--- src/rtl/sudoku_pkg.sv ---
`default_nettype none
// ============================================================================
// Module   : sudoku_pkg
// Purpose  : Shared board geometry, cell typedefs and hole-punch FSM states.
// Revision : 1.0 - initial release
// ============================================================================
package sudoku_pkg;

    localparam int GRID_N = 9;
    localparam int CELLS  = 81;

    typedef logic [6:0] cell_addr_t;
    typedef logic [3:0] digit_t;

    localparam digit_t BLANK = 4'd0;

    typedef enum logic [2:0] {
        S_IDLE  = 3'd0,
        S_REQ   = 3'd1,
        S_WAIT  = 3'd2,
        S_CHECK = 3'd3,
        S_WRITE = 3'd4,
        S_DONE  = 3'd5
    } hp_state_t;

    // row*9+col using a shift-add; exact for row, col <= 8
    function automatic cell_addr_t cell_index(input logic [3:0] row, input logic [3:0] col);
        cell_addr_t w_row7;
        w_row7 = {3'b000, row};
        return (w_row7 << 3) + w_row7 + {3'b000, col};
    endfunction

endpackage
`default_nettype wire

--- src/rtl/cell_mask_81.sv ---
`default_nettype none
// ============================================================================
// Module   : cell_mask_81
// Purpose  : 81-bit blank-cell mask with clear-all, single-bit set and a
//            combinational test port.
// Revision : 1.0 - initial release
// ============================================================================
module cell_mask_81
    import sudoku_pkg::*;
(
    input  logic       clka,
    input  logic       reset_n,
    input  logic       i_clr,
    input  logic       i_set,
    input  cell_addr_t i_set_addr,
    input  cell_addr_t i_test_addr,
    output logic       o_hit
);

    logic [CELLS-1:0] r_mask;

    // Clear has priority so a fresh run never inherits stale holes
    always_ff @(posedge clka or negedge reset_n) begin
        if (!reset_n) begin
            r_mask <= '0;
        end else if (i_clr) begin
            r_mask <= '0;
        end else if (i_set && (i_set_addr < 7'(CELLS))) begin
            r_mask[i_set_addr] <= 1'b1;
        end
    end

    // Out-of-range addresses read as not-blank; the caller rejects them anyway
    assign o_hit = (i_test_addr < 7'(CELLS)) ? r_mask[i_test_addr] : 1'b0;

endmodule
`default_nettype wire

--- src/rtl/sudoku_hole_punch.sv ---
`default_nettype none
// ============================================================================
// Module   : sudoku_hole_punch
// Purpose  : Blanks randomly chosen cells of a solved board until the target
//            hole count is reached; rejects off-board and repeated picks.
// Revision : 1.0 - initial release
// ============================================================================
module sudoku_hole_punch
    import sudoku_pkg::*;
#(
    parameter int BASE_HOLES = 30,
    parameter int HOLE_STEP  = 4,
    parameter int SETTLE     = 2,
    parameter int MAX_TRIES  = 1023
) (
    input  logic       clka,
    input  logic       reset_n,
    input  logic       i_start,
    input  logic [3:0] i_rand_A,
    input  logic [3:0] i_rand_B,
    input  logic [2:0] i_rand_setup,
    output logic       o_gen_rand_flag,
    output logic       o_cell_we,
    output cell_addr_t o_cell_addr,
    output digit_t     o_cell_data,
    output logic       o_busy,
    output logic       o_done,
    output logic       o_fail,
    output logic [6:0] o_holes_made
);

    localparam int SW = (SETTLE > 1) ? $clog2(SETTLE) : 1;

    hp_state_t    r_state;
    logic [9:0]   r_tries;
    logic [SW-1:0] r_settle;
    logic [6:0]   r_target;
    logic [6:0]   r_holes;
    logic         r_gen;
    logic         r_we;
    cell_addr_t   r_addr;
    logic         r_busy;
    logic         r_done;
    logic         r_fail;

    logic         w_clr;
    logic         w_hit;
    cell_addr_t   w_addr;
    logic         w_valid;

    assign w_clr   = (r_state == S_IDLE) && i_start;
    assign w_addr  = cell_index(i_rand_A, i_rand_B);
    assign w_valid = (i_rand_A <= 4'd8) && (i_rand_B <= 4'd8) && !w_hit;

    cell_mask_81 u_mask (
        .clka        (clka),
        .reset_n     (reset_n),
        .i_clr       (w_clr),
        .i_set       (r_we),
        .i_set_addr  (r_addr),
        .i_test_addr (w_addr),
        .o_hit       (w_hit)
    );

    // Control FSM; every output is registered alongside the state it belongs to
    always_ff @(posedge clka or negedge reset_n) begin
        if (!reset_n) begin
            r_state  <= S_IDLE;
            r_tries  <= '0;
            r_settle <= '0;
            r_target <= '0;
            r_holes  <= '0;
            r_gen    <= 1'b0;
            r_we     <= 1'b0;
            r_addr   <= '0;
            r_busy   <= 1'b0;
            r_done   <= 1'b0;
            r_fail   <= 1'b0;
        end else begin
            r_gen  <= 1'b0;
            r_we   <= 1'b0;
            r_done <= 1'b0;
            case (r_state)
                S_IDLE: begin
                    if (i_start) begin
                        r_target <= 7'(BASE_HOLES) + 7'(i_rand_setup) * 7'(HOLE_STEP);
                        r_holes  <= '0;
                        r_tries  <= '0;
                        r_fail   <= 1'b0;
                        r_busy   <= 1'b1;
                        r_gen    <= 1'b1;
                        r_state  <= S_REQ;
                    end
                end
                S_REQ: begin
                    if (r_tries != 10'(MAX_TRIES)) begin
                        r_tries <= r_tries + 10'd1;
                    end
                    r_settle <= '0;
                    r_state  <= S_WAIT;
                end
                S_WAIT: begin
                    if (r_settle == SW'(SETTLE - 1)) begin
                        r_state <= S_CHECK;
                    end else begin
                        r_settle <= r_settle + SW'(1);
                    end
                end
                S_CHECK: begin
                    if (w_valid) begin
                        r_we    <= 1'b1;
                        r_addr  <= w_addr;
                        r_state <= S_WRITE;
                    end else if (r_tries < 10'(MAX_TRIES)) begin
                        r_gen   <= 1'b1;
                        r_state <= S_REQ;
                    end else begin
                        r_fail  <= 1'b1;
                        r_busy  <= 1'b0;
                        r_done  <= 1'b1;
                        r_state <= S_DONE;
                    end
                end
                S_WRITE: begin
                    r_holes <= r_holes + 7'd1;
                    if ((r_holes + 7'd1) == r_target) begin
                        r_busy  <= 1'b0;
                        r_done  <= 1'b1;
                        r_state <= S_DONE;
                    end else begin
                        r_gen   <= 1'b1;
                        r_state <= S_REQ;
                    end
                end
                S_DONE: begin
                    r_state <= S_IDLE;
                end
                default: begin
                    r_busy  <= 1'b0;
                    r_state <= S_IDLE;
                end
            endcase
        end
    end

    assign o_gen_rand_flag = r_gen;
    assign o_cell_we       = r_we;
    assign o_cell_addr     = r_addr;
    assign o_cell_data     = BLANK;
    assign o_busy          = r_busy;
    assign o_done          = r_done;
    assign o_fail          = r_fail;
    assign o_holes_made    = r_holes;

endmodule
`default_nettype wire

--- config.mk ---
export PLATFORM = asap7
export DESIGN_NAME = sudoku_hole_punch
export DESIGN_NICKNAME = d
export VERILOG_FILES = /design/src/rtl/sudoku_pkg.sv /design/src/rtl/cell_mask_81.sv /design/src/rtl/sudoku_hole_punch.sv
export SDC_FILE = /design/constraint.sdc
export NUM_CORES = 1
export LEC_CHECK = 0
export BUFFER_PORTS_ARGS = -buffer_cell BUFx2_ASAP7_75t_R
export CORE_ASPECT_RATIO = 0.7
export CORE_UTILIZATION = 45
export CORNER = TC
export CTS_CLUSTER_DIAMETER = 10
export DETAILED_ROUTE_END_ITERATION = 8
export GPL_TIMING_DRIVEN = 0
export PLACE_DENSITY_LB_ADDON = 0.05
export RECOVER_POWER = 50
export SYNTH_ARGS = -nofsm -noshare
export SYNTH_HDL_FRONTEND = slang
export SYNTH_HIERARCHICAL = 1
export SYNTH_MINIMUM_KEEP_SIZE = 0
export SYNTH_SLANG_ARGS = --single-unit
export TNS_END_PERCENT = 5
--- constraint.sdc ---
# times in ps, capacitances in fF
create_clock -name clka -period 1600 [get_ports clka]
set_clock_uncertainty 15 [all_clocks]
set_input_delay 80 -clock clka [delete_from_list [all_inputs] [get_ports clka]]
set_output_delay 80 -clock clka [all_outputs]
set_load 10 [all_outputs]
==> results.sh, run 1 <==
export IMPL_crit_fanout=9
export IMPL_cp_depth=16
export IMPL_clkTransAtPathRegs_ps=14
export IMPL_relSlewSlack_pct=17.7
export IMPL_dp_cells=988
export IMPL_rsz0062_at_grt="false"
export IMPL_crit_path_end_kind="flop"
export IMPL_root_buffer="BUFx4"
export IMPL_cp_common_cell="INVx1"
export IMPL_status="complete, no violations"
export IMPL_synth_flop_cell="DFFASRHQNx1"
export IMPL_grt_pass1_wl_mm=3.63
export IMPL_intPower_mw=0.181
export IMPL_grt_pass1_vias=6749
export IMPL_synth_xor_area_share_pct=2.35
export IMPL_place_congestion=0.572
export IMPL_yosysWarnings=33
export IMPL_tightest_slew_ps=263
export IMPL_grt_ovfl_total=0
export IMPL_hold_viol=0
export IMPL_viasPerCell=7.45
export IMPL_pwr_share_clk_pct=30.6
export IMPL_clkSinkCount=119
export IMPL_nets=933
export IMPL_start_kind="input pin"
export IMPL_initial_utilization_pct=45.8
export IMPL_fmax_mhz=1650
export IMPL_p_seq_share_pct=24.2
export IMPL_power_mw=0.315
export IMPL_cp_top_family="compound AO/OA/AOI/OAI gates"
export IMPL_cp_required_ps=1655
export IMPL_io_pin_count=37
export IMPL_drv_slew=0
export IMPL_dr_pass1_iters=4
export IMPL_ys_seq_area_share_pct=44.1
export IMPL_switching_power_mw=0.134
export IMPL_fp_dieW_microns=20.0
export IMPL_netlist_area_sq_um=102
export IMPL_rr_worst_depth=11
export IMPL_leakage_nw=86.7
export IMPL_cts_buffers=17
export IMPL_synth_comb_area_leader="simple AND/OR/NAND/NOR gates"
export IMPL_fin_crit_ps=605
export IMPL_fin_ws_ps=995
export IMPL_fp_row_count=46
export IMPL_die_y_microns=14.6
export IMPL_power_per_cell_area_nw_per_um2=2670
export IMPL_avgSynthCellArea_sq_um=0.138
export IMPL_critical_path_class="input pin to flop"
export IMPL_synth_seq_cells=119
export IMPL_critPathBufInv=5
export IMPL_p_sw_share_pct=42.5
export IMPL_r2r_slack_ps=1166
export IMPL_cts_htree_levels=4
export IMPL_wl_mm=2.38
export IMPL_diodes=0
export IMPL_post_place_ws_ps=921
export IMPL_synth_compound_area_share_pct=22.3
export IMPL_setup_viol=0
export IMPL_grt_total_usage_pct=10.1
export IMPL_clock_latency_ps=84
export IMPL_dr_first_iter_drc_count=192
export IMPL_vias=7608
export IMPL_cp_slowest_cell="FAx1"
export IMPL_max_cap_viol_count=0
export IMPL_die_area_sq_um=293
export IMPL_fin_cells=1021
export IMPL_routed_wl_m4_microns=269
export IMPL_wl_m2_microns=992
export IMPL_ir_drop_mv=0.888
export IMPL_wl_m3_mm=1.07
export IMPL_area_growth_pct=15.2
export IMPL_final_util_pct=52.8
export IMPL_postCtsSetupRepairBufs=0
export IMPL_syn_inst=742
export IMPL_cts_tree="built"
export IMPL_finalCritPeriodShare_pct=37.8
export IMPL_slowest_delay_ps=72
export IMPL_post_route_drc_count=0
export IMPL_crit_path_cell_trace="BUFx2, INVx1, FAx1, INVx1, FAx1, BUFx2, INVx1, AND3x1, AO221x1, OR4x1, AO21x1, AOI21x1, AOI221x1, AO221x1, OR5x1, OA211x2"
export IMPL_async_flop_share_pct=100
export IMPL_numPortBuffers=32
export IMPL_crit_arrival_ps=661
export IMPL_antenna_left=0
export IMPL_routedWlPerCell_microns=2.33
export IMPL_drive_gt1_share_pct=30.6
export IMPL_hold_path_class="input pin to asynchronous set/reset pin"
export IMPL_synth_cell_type_count=38
export IMPL_tns_ps=0
export IMPL_hpwl_mm=1.69
export IMPL_core_area_sq_um=223
export IMPL_synthSimpleGateAreaFrac_pct=22.8
export IMPL_grt_max_degree=56
export IMPL_synthAdderAreaFrac_pct=0.598
export IMPL_combinationalPowerShare_pct=45.2
export IMPL_clk_path_buf_depth=2
power groups by stage:
stage                     clock (mW)  sequential [mW]  combinational (mW)
after global placement             0           0.0773               0.141
after floorplan                    0           0.0765               0.119
after global routing           0.101           0.0767               0.149
after detailed placement           0           0.0775               0.142
after CTS                     0.0975           0.0762               0.143
final                         0.0965           0.0762               0.142
worst register-to-register path, stage delays in order (launching register included):
cell and delay (ps):
DFFASRHQNx1 62, AND2x2 27, AO21x1 21, AO22x1 26, OR5x1 48, AND3x1 20
AO21x1 21, AOI21x1 18, AOI221x1 36, AO221x1 49, OR5x1 47, OA211x2 37
metrics by stage:
stage / instance area [sq um] / hold WS (ps)
after floorplan: 108 / 38.9
after global routing: 118 / 9.17
final: 118 / 14.4
after CTS: 119 / 7.60
after global placement: 113 / 40.9
after detailed placement: 113 / 41.4
final timing paths:
check	startpoint	endpoint
worst min register to register	r_tries[9]$_DFFE_PN0P_	r_tries[9]$_DFFE_PN0P_
worst min-delay path	reset_n	u_mask/r_mask[32]$_DFFE_PN0P_
worst max-delay path	i_rand_A[3]	o_busy$_DFFE_PN0P_
worst max register to register	u_mask/r_mask[77]$_DFFE_PN0P_	o_busy$_DFFE_PN0P_
min in group clka	i_rand_setup[0]	r_target[2]$_DFFE_PN0P_
max in group asynchronous	reset_n	o_cell_addr[1]$_DFFE_PN0P_
cell families after synthesis:
logic type	count (synthesis)
and+or+nand+nor	256
DFF	119
xor gates and xnor gates	15
other	3
adders and majority gates	3
AOI/OAI and AO/OA	215
buffers and inverters	131
flip-flops by register name, indices dropped and copies added (netlist names):
signal,flops
r_tries,10
r_settle,1
o_cell_we,1
u_mask/r_mask,81
o_gen_rand_flag,1
o_cell_addr,7
o_busy,1
o_fail,1
o_holes_made,7
r_target,5
o_done,1
r_state,3
final cells by class:
cell class	count	area (sq um)
flip-flops and latches	119	45.1
fillers	1181	105
repair buffers	35	2.55
inverters	83	3.66
tie cells	123	5.38
clock buffers	26	4.67
well taps	92	2.68
multi-input cells	489	49.2
plain buffers	48	4.21
clock inverters	6	0.452
routing by layer:
layer | global-route usage (%) | part of all wire (%)
M2 | 25.2 | 42
M3 | 18.4 | 45
M6 | 0 | 0
M7 | 0 | 0
M4 | 3.34 | 11
M5 | 2.44 | 2.1
layout by cell type, fill, tap and decap left out, drive strengths merged, types with 3 or more instances in the layout:
master	Yosys	final
AND2	26	26
AND3	22	22
AND4	4	4
AO21	52	52
AO22	4	4
AO221	6	6
AOI21	15	15
BUF	48	109
DFFASRHQN	119	119
FA	3	3
INV	83	89
NAND2	49	49
NAND3	3	3
NOR2	84	84
OA21	86	86
OA211	30	30
OAI21	16	16
OR2	6	6
OR3	41	41
OR4	17	17
OR5	3	3
TIEHI	2	119
TIELO	1	4
XNOR2	10	10
XOR2	5	5
synthesized netlist by cell type, types with 5 or more instances:
cell	n	share of area, %
AND2x2	26	2.2
AND3x1	22	1.9
AO21x1	52	4.4
AO221x1	6	0.85
AOI21x1	15	1.7
BUFx2	33	2.4
BUFx3	8	0.68
BUFx6f	5	0.71
DFFASRHQNx1	119	44
INVx1	81	3.5
NAND2x1	49	4.2
NOR2x1	84	7.2
OA211x2	30	3.4
OA21x2	86	8.6
OAI21x1	16	1.8
OR2x2	6	0.51
OR3x1	41	3.5
OR4x1	16	1.6
XNOR2x2	10	1.6
XOR2x2	5	0.78
repair_timing:
item                                    CTS  global route
hold buffers                              1             0
endpoints found under the hold margin    30             0
endpoints found under the setup margin    0             0
resized for setup                         0             0
Power figures use the tool's default switching activity.
==> run 2: changes to the inputs <==
Clock period 1600 ps to 580 ps, I/O delays scaled along.
==> results.sh, run 2 (synthesis gave the netlist of run 1 again) <==
export IMPL_vias=7627
export IMPL_setup_viol=0
export IMPL_clkTransAtPathRegs_ps=14
export IMPL_rsz0062_at_grt="false"
export IMPL_tns_ps=0
export IMPL_diodes=0
export IMPL_slowest_delay_ps=63
export IMPL_numPortBuffers=32
export IMPL_die_area_sq_um=293
export IMPL_rr_worst_depth=11
export IMPL_cp_depth=17
export IMPL_layout_common_cells="DFFASRHQNx1, TIEHIx1, BUFx2"
export IMPL_max_cap_viol_count=0
export IMPL_reg_top3="u_mask/r_mask (81), r_tries (10)"
export IMPL_ir_drop_mv=2.45
export IMPL_cts_tree="built"
export IMPL_post_route_drc_count=0
export IMPL_grt_pass1_vias=6831
export IMPL_cp_top_family="compound AO/OA/AOI/OAI gates"
export IMPL_nFillCells=1186
export IMPL_crit_path_cell_trace="BUFx2, BUFx2, INVx1, FAx1, INVx1, FAx1, BUFx2, INVx1, AND3x1, AO221x1, OR4x1, AO21x1, AOI21x1, AOI221x1, AO221x1, OR5x1, OA211x2"
export IMPL_fmax_mhz=1800
export IMPL_clk_path_buf_depth=2
export IMPL_core_area_sq_um=223
export IMPL_antenna_left=0
export IMPL_fin_crit_ps=555
export IMPL_hold_viol=0
export IMPL_critPathBufInv=6
export IMPL_clkSinkCount=119
export IMPL_top_register="u_mask/r_mask"
export IMPL_die_y_microns=14.6
export IMPL_tightest_slew_ps=264
export IMPL_fp_dieW_microns=20.0
export IMPL_clock_latency_ps=84
export IMPL_power_per_cell_area_nw_per_um2=7320
export IMPL_fin_cells=1039
export IMPL_final_cell_area_sq_um=119
export IMPL_hpwl_mm=1.69
export IMPL_power_mw=0.874
export IMPL_grt_ovfl_total=0
export IMPL_dp_cells=988
export IMPL_multi_input_area_sq_um=49.2
export IMPL_viasPerCell=7.34
export IMPL_leakage_nw=88.2
export IMPL_cts_buffers=17
export IMPL_place_congestion=0.572
export IMPL_drv_slew=0
export IMPL_status="complete, no violations"
export IMPL_relSlewSlack_pct=17.3
export IMPL_dpl_cell_area_sq_um=113
export IMPL_cp_slowest_cell="FAx1"
export IMPL_grt_max_degree=56
export IMPL_postCtsSetupRepairBufs=0
export IMPL_wl_mm=2.39
export IMPL_drive_gt1_share_pct=31.9
export IMPL_routedWlPerCell_microns=2.30
export IMPL_cp_required_ps=635
export IMPL_ff_latch_area_sq_um=45.1
export IMPL_dr_pass1_iters=4
export IMPL_fp_row_count=46
export IMPL_nets=951
export IMPL_initial_utilization_pct=45.8
export IMPL_cts_htree_levels=4
export IMPL_start_kind="input pin"
export IMPL_largest_reg_flops=81
export IMPL_critical_path_class="input pin to flop"
export IMPL_dr_first_iter_drc_count=217
export IMPL_timing_hold_ws_ps=1.58
export IMPL_crit_arrival_ps=610
export IMPL_area_growth_pct=16.6
export IMPL_crit_path_end_kind="flop"
export IMPL_crit_fanout=9
export IMPL_hold_path_class="input pin to asynchronous set/reset pin"
export IMPL_io_pin_count=37
export IMPL_finalCritPeriodShare_pct=95.7
export IMPL_grt_total_usage_pct=10.1
export IMPL_root_buffer="BUFx4"
export IMPL_grt_pass1_wl_mm=3.65
-- run 2: cell count changes in the layout (fill, tap and decap cells not counted), sizes merged --
cell / change
BUF: +18
-- run 2: cell type report --
cell class | instances | share of cell area (%)
plain buffers | 48 | 3.53
flip-flops and latches | 119 | 37.8
multi-input cells | 489 | 41.3
well taps | 92 | 2.25
clock inverters | 6 | 0.379
clock buffers | 26 | 3.91
inverters | 83 | 3.07
repair buffers | 53 | 3.26
tie cells | 123 | 4.51
-- run 2: final timing paths --
path,from,endpoint,slack [ps]
max in group asynchronous,reset_n,o_cell_addr[1]$_DFFE_PN0P_,255
min in group clka,i_rand_A[3],o_cell_addr[3]$_DFFE_PN0P_,6
max,i_rand_B[3],o_busy$_DFFE_PN0P_,25
min reg2reg,r_tries[9]$_DFFE_PN0P_,r_tries[9]$_DFFE_PN0P_,41
min,reset_n,u_mask/r_mask[32]$_DFFE_PN0P_,2
max reg2reg,u_mask/r_mask[77]$_DFFE_PN0P_,o_busy$_DFFE_PN0P_,150
-- run 2: through the flow --
| step | worst slack [ps] | util [%] |
|---|---|---|
| finish | 24.8 | 53.4 |
| global route | 12.9 | 53.4 |
| CTS | 31.0 | 53.7 |
| detailed placement | -47.9 | 50.8 |
| global placement | -39.8 | 50.4 |
| floorplan | 44.5 | - |
-- run 2: power breakdown --
part / switching (mW) / internal, mW / total [mW] / leakage [nW]
logic: 0.251 / 0.146 / 0.397 / 63.5
clock network: 0.102 / 0.165 / 0.266 / 7.22
registers: 0.0186 / 0.192 / 0.210 / 17.4
total: 0.371 / 0.503 / 0.874 / 88.2
-- run 2: timing repair --
| action | 4_1_cts | 5_1_grt |
|---|---|---|
| resized for setup | 0 | 0 |
| hold buffers | 19 | 0 |
| hold endpoints to repair | 74 | 0 |
-- run 2: worst min-delay path, cell delays in order --
cell   delay [ps]
BUFx2          13
BUFx2          15
BUFx4          21
BUFx2          58
-- run 2: routing by layer --
layer	wire length (microns)	up-vias	track usage, %
M1	-	2744	-
M5	45	0	2.40
M7	0	-	0
M3	1080	490	18.7
M4	279	43	3.33
M2	988	4350	25.2
M6	0	0	0
==> run 3: changes to the inputs <==
Settings changed: CELL_PAD_IN_SITES_DETAIL_PLACEMENT set to 0, CELL_PAD_IN_SITES_GLOBAL_PLACEMENT set to 1.
==> results.sh, run 3 (synthesis gave the netlist of run 1 again) <==
export IMPL_timing_hold_ws_ps=3.96
export IMPL_power_mw=0.887
export IMPL_diodes=0
export IMPL_slowest_delay_ps=66
export IMPL_cp_slowest_cell="FAx1"
export IMPL_hold_end="o_cell_addr[4]$_DFFE_PN0P_"
export IMPL_drive_gt1_share_pct=31.9
export IMPL_r2r_end="o_busy$_DFFE_PN0P_"
export IMPL_nets=951
export IMPL_routedWlPerCell_microns=2.28
export IMPL_dr_pass1_iters=4
export IMPL_clkTransAtPathRegs_ps=15
export IMPL_cp_required_ps=636
export IMPL_hold_buffers=19
export IMPL_grt_max_degree=56
export IMPL_postCtsSetupRepairBufs=0
export IMPL_min_path_cells=4
export IMPL_top_register="u_mask/r_mask"
export IMPL_hold_path_class="input pin to flop"
export IMPL_die_area_sq_um=293
export IMPL_clock_latency_ps=84
export IMPL_post_cts_resized=0
export IMPL_rr_worst_depth=11
export IMPL_drv_slew=0
export IMPL_viasPerCell=7.27
export IMPL_wl_mm=2.36
export IMPL_hpwl_mm=1.68
export IMPL_root_buffer="BUFx4"
export IMPL_post_place_ws_ps=-41.0
export IMPL_cts_htree_levels=4
export IMPL_clk_path_buf_depth=2
export IMPL_numPortBuffers=32
export IMPL_fp_dieW_microns=20.0
export IMPL_core_area_sq_um=223
export IMPL_rsz0062_at_grt="false"
export IMPL_largest_reg_flops=81
export IMPL_area_growth_pct=16.8
export IMPL_place_congestion=0.574
export IMPL_ir_drop_mv=2.03
export IMPL_grt_pass1_wl_mm=3.67
export IMPL_fin_ws_ps=24.0
export IMPL_status="complete, no violations"
export IMPL_r2r_start="u_mask/r_mask[67]$_DFFE_PN0P_"
export IMPL_post_route_drc_count=0
export IMPL_fmax_mhz=1800
export IMPL_cts_buffers=17
export IMPL_crit_path_end_kind="flop"
export IMPL_worstHoldStart="i_rand_A[3]"
export IMPL_vias=7556
export IMPL_grt_total_usage_pct=10.1
export IMPL_critical_path_class="input pin to flop"
export IMPL_grt_pass1_vias=6821
export IMPL_fin_crit_ps=556
export IMPL_die_y_microns=14.6
export IMPL_power_per_cell_area_nw_per_um2=7420
export IMPL_initial_utilization_pct=45.8
export IMPL_relSlewSlack_pct=15.9
export IMPL_layout_common_cells="DFFASRHQNx1, TIEHIx1, OA21x2"
export IMPL_final_util_pct=53.5
export IMPL_nFillCells=1202
export IMPL_leakage_nw=88.7
export IMPL_start_kind="input pin"
export IMPL_r2r_slack_ps=149
export IMPL_max_cap_viol_count=0
export IMPL_io_pin_count=37
export IMPL_tightest_slew_ps=269
export IMPL_setup_viol=0
export IMPL_hold_viol=0
export IMPL_dr_first_iter_drc_count=211
export IMPL_crit_arrival_ps=612
export IMPL_finalCritPeriodShare_pct=95.9
export IMPL_reg_top3="u_mask/r_mask (81), r_tries (10)"
export IMPL_grt_ovfl_total=0
export IMPL_fp_row_count=46
export IMPL_crit_path_cell_trace="BUFx2, BUFx2, INVx1, FAx1, INVx1, FAx1, BUFx2, INVx1, AND3x1, AO221x1, OR4x1, AO21x1, AOI21x1, AOI221x1, AO221x1, OR5x1, OA211x2"
export IMPL_crit_fanout=9
export IMPL_cts_tree="built"
export IMPL_antenna_left=0
export IMPL_clkSinkCount=119
[run 3: worst max-delay path by stage]
| stage | startpoint | to | slack (ps) | cells after the start |
|---|---|---|---|---|
| detailed placement | i_rand_A[3] | o_busy$_DFFE_PN0P_ | -41 | 16 |
| global placement | i_rand_A[3] | o_busy$_DFFE_PN0P_ | -37 | 16 |
| global route | i_rand_B[3] | o_busy$_DFFE_PN0P_ | 16 | 17 |
| floorplan | i_rand_A[3] | o_busy$_DFFE_PN0P_ | 44 | 15 |
| finish | i_rand_B[3] | o_busy$_DFFE_PN0P_ | 24 | 17 |
| CTS | i_rand_B[3] | o_busy$_DFFE_PN0P_ | 35 | 17 |
[run 3: routing by layer]
metal  share of wire (%)  GRT usage (%)  wire, microns
M4                    11           3.43            251
M5                   1.2           1.61             29
M3                    47           19.2           1110
M6                     0              0              0
M2                    41           25.0            970
M7                     0              0              0
[run 3: where the power goes]
group	switching, mW	internal [mW]
sequential	0.0184	0.192
clock	0.108	0.174
combinational	0.249	0.146
[run 3: cell type report]
type                            instances  area, sq um  share of cell area, %
Sequential cell                       119         45.1                   37.7
Timing Repair Buffer                   53         3.89                   3.26
Multi-Input combinational cell        489         49.2                   41.2
Clock buffer                           24         4.74                   3.96
Inverter                               83         3.66                   3.06
Clock inverter                          8        0.671                  0.561
Tie cell                              123         5.38                   4.50
Tap cell                               92         2.68                   2.24
Buffer                                 48         4.21                   3.52
[run 3: metrics by stage]
step	TNS (ps)	std cells	area (sq um)
2_1_floorplan	0	862	108
3_3_place_gp	-48.0	986	113
3_5_place_dp	-66.5	988	114
4_1_cts	0	1039	120
5_1_grt	0	1039	120
6_report	0	1039	120
[run 3: critical path, delay by kind of cell]
family	cells	cell delay (ps)
compound gates	6	189
fa+ha+maj	2	122
buf+inv	6	156
simple gates	3	110
